--- config.mk ---
export PLATFORM = ihp-sg13g2
export DESIGN_NAME = sb_access_arbiter
export DESIGN_NICKNAME = d
export VERILOG_FILES = /design/src/rtl/sb_access_arbiter.sv
export SDC_FILE = /design/constraint.sdc
export NUM_CORES = 1
export LEC_CHECK = 0
export BUFFER_PORTS_ARGS = -buffer_cell sg13g2_buf_4
export CORE_ASPECT_RATIO = 1.25
export CORE_MARGIN = 24
export CORE_UTILIZATION = 45
export DETAILED_ROUTE_END_ITERATION = 10
export PLACE_DENSITY = 0.78
export SYNTH_ARGS = -nofsm -noshare
export SYNTH_HDL_FRONTEND = slang
export SYNTH_SLANG_ARGS = --single-unit
--- constraint.sdc ---
create_clock -name clk -period 2.6 [get_ports clk]
set_input_delay 0.52 -clock clk [delete_from_list [all_inputs] [get_ports clk]]
set_output_delay 0.52 -clock clk [all_outputs]
set_load 0.01 [all_outputs]
--- src/rtl/sb_access_arbiter.sv ---
// sb_access_arbiter: shares one system-bus word port between the debugger and the core,
// with halted-priority / round-robin grant, misalignment rejection and a bus timeout.
`default_nettype none

module sb_access_arbiter #(
  parameter int AW      = 32,
  parameter int DW      = 32,
  parameter int TIMEOUT = 64
) (
  input  logic          clk,
  input  logic          reset,
  input  logic          dbg_req,
  input  logic          dbg_we,
  input  logic [AW-1:0] dbg_addr,
  input  logic [DW-1:0] dbg_wdata,
  output logic          dbg_gnt,
  output logic          dbg_rvalid,
  output logic [DW-1:0] dbg_rdata,
  input  logic          core_req,
  input  logic          core_we,
  input  logic [AW-1:0] core_addr,
  input  logic [DW-1:0] core_wdata,
  output logic          core_gnt,
  output logic          core_rvalid,
  output logic [DW-1:0] core_rdata,
  input  logic          core_halted,
  output logic [AW-1:0] sb_addr,
  output logic [DW-1:0] sb_wdata,
  output logic          sb_read,
  output logic          sb_write,
  input  logic [DW-1:0] sb_rdata,
  input  logic          sb_ready,
  output logic          err,
  output logic          owner,
  output logic          busy
);

  localparam int            CW   = $clog2(TIMEOUT);
  localparam logic [CW-1:0] LAST = CW'(TIMEOUT - 1);

  typedef enum logic [1:0] {
    IDLE   = 2'd0,
    ACCESS = 2'd1,
    RESP   = 2'd2
  } state_t;

  state_t        state;
  logic [CW-1:0] cnt;
  logic          misaligned;
  logic          cur_we;

  logic          win_dbg;
  logic          win_core;
  logic          sel_we;
  logic [AW-1:0] sel_addr;
  logic [DW-1:0] sel_wdata;
  logic          sel_misaligned;

  logic          timed_out;
  logic          done;
  logic          done_err;
  logic [DW-1:0] done_data;

  // owner=1 (core granted last) hands a contested grant to dbg
  always_comb begin
    win_dbg  = 1'b0;
    win_core = 1'b0;
    if (core_halted) begin
      win_dbg  = dbg_req;
      win_core = !dbg_req && core_req;
    end else if (dbg_req && core_req) begin
      win_dbg  = owner;
      win_core = !owner;
    end else begin
      win_dbg  = dbg_req;
      win_core = core_req;
    end
  end

  assign sel_we         = win_core ? core_we    : dbg_we;
  assign sel_addr       = win_core ? core_addr  : dbg_addr;
  assign sel_wdata      = win_core ? core_wdata : dbg_wdata;
  assign sel_misaligned = |sel_addr[1:0];

  // sb_ready on the timeout edge still counts as a normal completion
  assign timed_out = (cnt == LAST);
  assign done      = misaligned || sb_ready || timed_out;
  assign done_err  = misaligned || (!sb_ready && timed_out);
  assign done_data = (done_err || cur_we) ? '0 : sb_rdata;

  assign busy = (state != IDLE);

  always_ff @(posedge clk or negedge reset) begin
    if (!reset) begin
      state       <= IDLE;
      cnt         <= '0;
      misaligned  <= 1'b0;
      cur_we      <= 1'b0;
      owner       <= 1'b1;
      dbg_gnt     <= 1'b0;
      core_gnt    <= 1'b0;
      dbg_rvalid  <= 1'b0;
      core_rvalid <= 1'b0;
      dbg_rdata   <= '0;
      core_rdata  <= '0;
      sb_addr     <= '0;
      sb_wdata    <= '0;
      sb_read     <= 1'b0;
      sb_write    <= 1'b0;
      err         <= 1'b0;
    end else begin
      dbg_gnt     <= 1'b0;
      core_gnt    <= 1'b0;
      dbg_rvalid  <= 1'b0;
      core_rvalid <= 1'b0;
      case (state)
        IDLE: begin
          if (win_dbg || win_core) begin
            state      <= ACCESS;
            owner      <= win_core;
            dbg_gnt    <= win_dbg;
            core_gnt   <= win_core;
            cur_we     <= sel_we;
            misaligned <= sel_misaligned;
            sb_addr    <= sel_addr;
            sb_wdata   <= sel_wdata;
            sb_read    <= !sel_misaligned && !sel_we;
            sb_write   <= !sel_misaligned && sel_we;
            cnt        <= '0;
          end
        end
        ACCESS: begin
          if (done) begin
            state    <= RESP;
            sb_read  <= 1'b0;
            sb_write <= 1'b0;
            err      <= done_err;
            if (owner) begin
              core_rvalid <= 1'b1;
              core_rdata  <= done_data;
            end else begin
              dbg_rvalid <= 1'b1;
              dbg_rdata  <= done_data;
            end
          end else begin
            cnt <= cnt + CW'(1);
          end
        end
        RESP: begin
          state <= IDLE;
          err   <= 1'b0;
          cnt   <= '0;
        end
        default: state <= IDLE;
      endcase
    end
  end

endmodule

`default_nettype wire

Word-level counts from Yosys, hierarchy flattened
Index checks and enable logic that the tools add are counted.
{"block": "totals", "wordCells": 83, "romBits": 0, "mem_bits_rw": 0, "latchBits": 0, "input_bits": 168, "output_inout_bits": 137, "ff_bits": 146, "mem_count": 0}
{"block": "classes", "multipliers": 0, "reduce_logical": 28, "shifts": 0, "n_eq_ne": 6, "n_mux": 31, "bitwise_logic": 1, "div_mod_pow": 0, "add_sub_neg": 1, "n_lt_le_gt_ge": 0}
{"op": "$mux 32", "count": 3}
{"op": "$mux 1", "count": 19}
{"op": "$pmux 6 s3", "count": 1}
{"op": "$mux 6", "count": 2}
{"op": "$reduce_and 3->1", "count": 4}
{"op": "$add 6x1->6 const B", "count": 1}
{"op": "$eq 6x6->1 const B", "count": 1}
{"op": "$ne 2x2->1 const B", "count": 3}
{"op": "$pmux 1 s2", "count": 3}
{"op": "$reduce_and 2->1", "count": 3}
{"op": "$reduce_bool 2->1", "count": 3}
{"op": "$logic_and 1x1->1", "count": 5}
{"op": "$logic_not 1->1", "count": 5}
{"op": "$logic_or 1x1->1", "count": 5}
{"op": "$mux 2", "count": 2}
{"op": "$pmux 2 s2", "count": 1}
{"op": "$reduce_bool 3->1", "count": 1}
{"op": "$eq 2x1->1 const B", "count": 1}
{"op": "$eq 2x2->1 const B", "count": 1}
{"op": "$logic_not 2->1", "count": 1}
{"op": "$reduce_or 2->1", "count": 1}
{"op": "$not 1->1", "count": 1}

Logic depth before layout (Yosys ltp)
{"block": "logic_depth", "depth_word": 9, "depth_mapped": 7, "mapped_depth_nobuf": 4}

Worst setup path before layout
OpenSTA, ideal clock, no wires.
{"block": "synth_timing", "kind": "input to register", "startpoint": "input port core_halted", "endpoint": "register sb_addr[13]", "path_stages": 7, "path_slack_ns": 1.220, "t_arrival_ns": 1.258, "path_buffers": 3, "required_ns": 2.478, "setup_ns": 0.122, "path_cell_list": "nand2b_1 -> a21oi_1 -> buf_2 -> buf_4 -> buf_8 -> mux2_1 -> mux2_1"}
{"block": "synth_via", "elab_chain_cells": 3, "elab_cells_between_ends": 5, "classes_between": "mux (3); reduce/logical (2)"}
{"element": "start: declaration", "line": "26", "text": "input logic core_halted,"}
{"element": "$mux 1", "line": "68", "text": "if (core_halted) begin"}
{"element": "$logic_or 1x1->1", "line": "118", "text": "if (win_dbg || win_core) begin"}
{"element": "$reduce_and 2->1 (no source line)"}
{"element": "end signal: assignment", "line": "125", "text": "sb_addr <= sel_addr;"}
{"element": "end: declaration", "line": "27", "text": "output logic [AW-1:0] sb_addr,"}
Parallel ways exist; a longest one is shown, timed or not.
A chain may end at the register's enable or synchronous reset.

Worst setup path after layout
{"block": "layout_timing", "startpoint": "register cnt[1]", "endpoint": "register core_rdata[28]"}
{"block": "layout_via", "elab_chain_cells": 5, "elab_cells_between_ends": 7, "classes_between": "eq/ne (1); mux (1); reduce/logical (5)"}
{"element": "start: declaration", "line": "48", "text": "logic [CW-1:0] cnt;"}
{"element": "start signal: assignment", "line": "146", "text": "cnt <= cnt + CW'(1);"}
{"element": "$eq 6x6->1 *", "line": "86", "text": "assign timed_out = (cnt == LAST);"}
{"element": "$logic_and 1x1->1", "line": "88", "text": "assign done_err = misaligned || (!sb_ready && timed_out);"}
{"element": "$logic_or 1x1->1", "line": "88"}
{"element": "$logic_or 1x1->1", "line": "89", "text": "assign done_data = (done_err || cur_we) ? '0 : sb_rdata;"}
{"element": "$mux 32", "line": "89"}
{"element": "end signal: assignment", "line": "140", "text": "core_rdata <= done_data;"}
{"element": "end: declaration", "line": "25", "text": "output logic [DW-1:0] core_rdata,"}
Mark *: on every way between the ends. The rest lies on a longest branch, timed or not.

==> key figures <==
Layout
  • Area growth from synthesis to layout: 48.5%
  • Post-route core utilization: 68.1%
  • Final instance area: 18,300 um2
  • # diodes: 0
  • Share of final-layout standard cells stronger than drive strength 1: between 30 and 40%
  • Number of standard cells in the final layout excluding fillers: about 1,000
  • Final nets: between 1k and 1.5k
  • Commonest non-fill, non-tap cells in the layout: 304 x buf_4, 146 x dfrbpq_1, 135 x mux2_1
  • Most frequent standard cell in the layout excluding fill and tap cells: buf_4

Clock network
  • Clock network latency to the later pin of the worst-skew pair: about 0.36 ns
  • Clock root buffer: buf_8
  • Clk sink count: 146
  • Clock tree from TritonCTS: done
  • Post-CTS Setup Repair Bufs: 0
  • CTS Buf Count: 49
  • Clock Tree Buf Depth: 3
  • PostCTS Resize Cnt: 0
  • Hold buffer count at cts: 0
  • CTS H-tree lvls: 5
  • Clock Pin Slew Worst Setup and Hold Paths: ~0.020 ns

Global routing
  • Aggregate global-route resource usage: 9.34%
  • Initial antenna violation count: 0
  • Maximum number of pins on one net before global-route repair: 17
  • Via count of the first global-routing pass: between 5k and 6k
  • Wire length of the first global-routing pass: 46,900 um
  • Aggregate global routing overflow: 0

Hold path
  • Hold Path Origin: cnt[5]$_DFFE_PN0P_
  • Instance count along the most critical hold path: 2
  • Classification of the worst-slack hold path: register to register
  • Hold Path Sink: cnt[5]$_DFFE_PN0P_

Placed design
  • Final estimated routing congestion in global placement: 0.641
  • HPWL after DPL: approximately 27,000 um
  • Placed cell count: roughly 930
  • Number of I/O port buffers: roughly 300
  • Total placed instance area: 16,700 um2

Route
  • Starting DRC count in detailed routing: 254
  • Final routed DRC violation total: 0
  • Final wirelength: 32,200 um
  • Iteration count of the initial detailed-routing pass: 5
  • Total via count after detailed routing: 5,441
  • Routed wirelength normalized by instance count: 32.6 um
  • Number of nets with antenna violations after detailed routing: 0
  • Post-detailed-route via-to-cell ratio: around 5.5

Die
  • Horiz. Die Dim: 196 um
  • Area of the placeable core: between 20,000 and 30,000 um2
  • Die Height: ~230 um
  • Number of well taps: 0
  • Number of top-level pins: approximately 310
  • Die area: ~46,000 um2
  • Starting density of the core: ~46%
  • Cell Rows: 48

Power
  • Lkg Pwr: ~710 nW
  • Cell Pwr Density: 551 nW/um2
  • Worst voltage drop across the vdd grid: ~6300 uV

STA
  • Upper clock frequency limit: roughly 0.64 GHz
  • Unrepaired setup endpoints after global routing: no
  • Part of the cycle the worst path needs: between 60% and 70%
  • Worst slew margin relative to its limit: between 80% and 90%
  • Count of final setup violators: 0
  • Final max-slew violation count: 0
  • Worst Tran Pin Value: ~0.44 ns
  • Worst setup skew after layout: approximately 0.007 ns
  • Pins over their fanout limit: 1
  • Final hold violation count: 0
  • Period minus WS final: around 1.6 ns
  • Setup TNS Final: 0 ns

Worst setup path
  • Crit start category: register
  • Path depth of the worst reg2reg path: 6
  • Worst reg2reg path startpoint: cnt[1]$_DFFE_PN0P_
  • Category of the worst setup path capture point: register
  • Data required time of the critical path: roughly 2.8 ns
  • Maximum net fanout on the critical path: 8
  • Register-to-register path setup slack: just over 1 ns
  • Class of the most critical setup path: register to register
  • Endpoint of the lowest-slack register-to-register path: core_rdata[28]$_DFFE_PN0P_
  • Data arrival time at the worst-slack endpoint: between 1.5 and 2 ns

Yosys
  • Dominant combinational cell family by area after synthesis: multiplexers
  • Mean area per synthesized cell: approximately 21 um2
  • Multiplexer area fraction after synthesis: between 10% and 20%
  • #FFs+latches synth: between 100 and 150
  • Post-Synthesis Cell Area: between 10,000 and 15,000 um2
  • Number of different library cells in the post-synthesis netlist: 27
  • Complex-gate fraction of the synthesized area: 6.85%
  • Syn. warnings: 1
  • Xor-xnor portion of the synthesized cell area: 0%
  • Share of synthesized area occupied by flip-flops and latches: about three fifths
  • Area fraction in and, or, nand and nor cells after synthesis: 7.35%
  • Syn nets: ~750
  • Post-Syn Instances: 584

Job
  • Maximum capacitance violations: 0

Outcome
  • Violated checks: fanout limit
  • Result of the run: finished with violations
==> layout make-up <==
class	instances	area, um2
Clock buffer	49	1500
Clock inverter	14	76.2
Multi-Input combinational cell	330	4190
Timing Repair Buffer	372	4920
Sequential cell	146	7150
Inverter	77	419
Fill cell	1224	8560
==> synthesized netlist by cell type <==
| cell type | count | area share (%) |
|---|---|---|
| dfrbpq_1 | 146 | 58 |
| mux2_1 | 135 | 20 |
| inv_1 | 77 | 3.4 |
| o21ai_1 | 68 | 5.0 |
| nand2_1 | 67 | 4.0 |
| buf_8 | 14 | 2.7 |
| a21oi_1 | 10 | 0.74 |
| buf_4 | 9 | 1.1 |
| nor2_1 | 8 | 0.47 |
| buf_2 | 7 | 0.52 |
| and2_1 | 6 | 0.44 |
| nor3_1 | 5 | 0.37 |
| a21o_1 | 4 | 0.41 |
| nand2b_1 | 4 | 0.30 |
| a221oi_1 | 3 | 0.35 |
| or3_1 | 3 | 0.31 |
| a21oi_2 | 2 | 0.24 |
| and4_1 | 2 | 0.24 |
| nand4_1 | 2 | 0.18 |
| nor2b_1 | 2 | 0.15 |
| nor3_2 | 2 | 0.27 |
| nor4_1 | 2 | 0.18 |
| nor4_2 | 2 | 0.35 |
| a22oi_1 | 1 | 0.088 |
| buf_1 | 1 | 0.059 |
| nand3_1 | 1 | 0.074 |
| or2_1 | 1 | 0.074 |
==> through the flow <==
stage                     power, mW  setup WS (ns)  hold WS [ns]
after floorplan                5.95           1.22         0.260
after global placement         7.45          0.706         0.272
after detailed placement       7.50          0.684         0.277
after CTS                      10.1           1.02         0.285
after global routing           10.5          0.876         0.296
final                          10.1           1.04         0.281
==> worst max-delay path, cell delays in order (launching register included) <==
cell,delay (ns)
dfrbpq_1,0.22
and4_1,0.23
a21oi_2,0.11
nor3_2,0.30
buf_1,0.25
buf_1,0.21
o21ai_1,0.10
==> worst max-delay path by stage <==
stage / from / endpoint / cells after the start
after floorplan: core_halted / sb_addr[13]$_DFFE_PN0P_ / 7
after global placement: core_halted / sb_addr[13]$_DFFE_PN0P_ / 7
after detailed placement: core_halted / sb_wdata[11]$_DFFE_PN0P_ / 7
after CTS: owner$_DFFE_PN1P_ / sb_addr[13]$_DFFE_PN0P_ / 6
after global routing: owner$_DFFE_PN1P_ / sb_addr[19]$_DFFE_PN0P_ / 6
final: cnt[1]$_DFFE_PN0P_ / core_rdata[28]$_DFFE_PN0P_ / 6
==> power breakdown <==
part	internal (mW)	switching, mW
clock network	1.84	0.784
logic	1.62	1.15
registers	4.33	0.348
total	7.79	2.28
==> registers in the layout, indices dropped and copies added (netlist names) <==
register     count
dbg_gnt          1
core_gnt         1
sb_wdata        32
err              1
core_rvalid      1
cnt              6
owner            1
state            2
sb_read          1
cur_we           1
core_rdata      32
sb_addr         32
misaligned       1
sb_write         1
dbg_rvalid       1
dbg_rdata       32
==> cells by family after synthesis <==
| logic type | count (synthesis) |
|---|---|
| muxes | 135 |
| DFF | 146 |
| buffers and inverters | 108 |
| AOI/OAI and AO/OA | 88 |
| and+or+nand+nor | 107 |
==> metal layers <==
layer / routed length, um / GRT usage [%] / vias up
Metal1: - / - / 2871
Metal4: 479 / 0.0387 / 0
Metal2: 15100 / 20.9 / 2475
Metal5: 0 / 0 / -
Metal3: 16600 / 16.8 / 95
(Power assumes the default switching activity.)
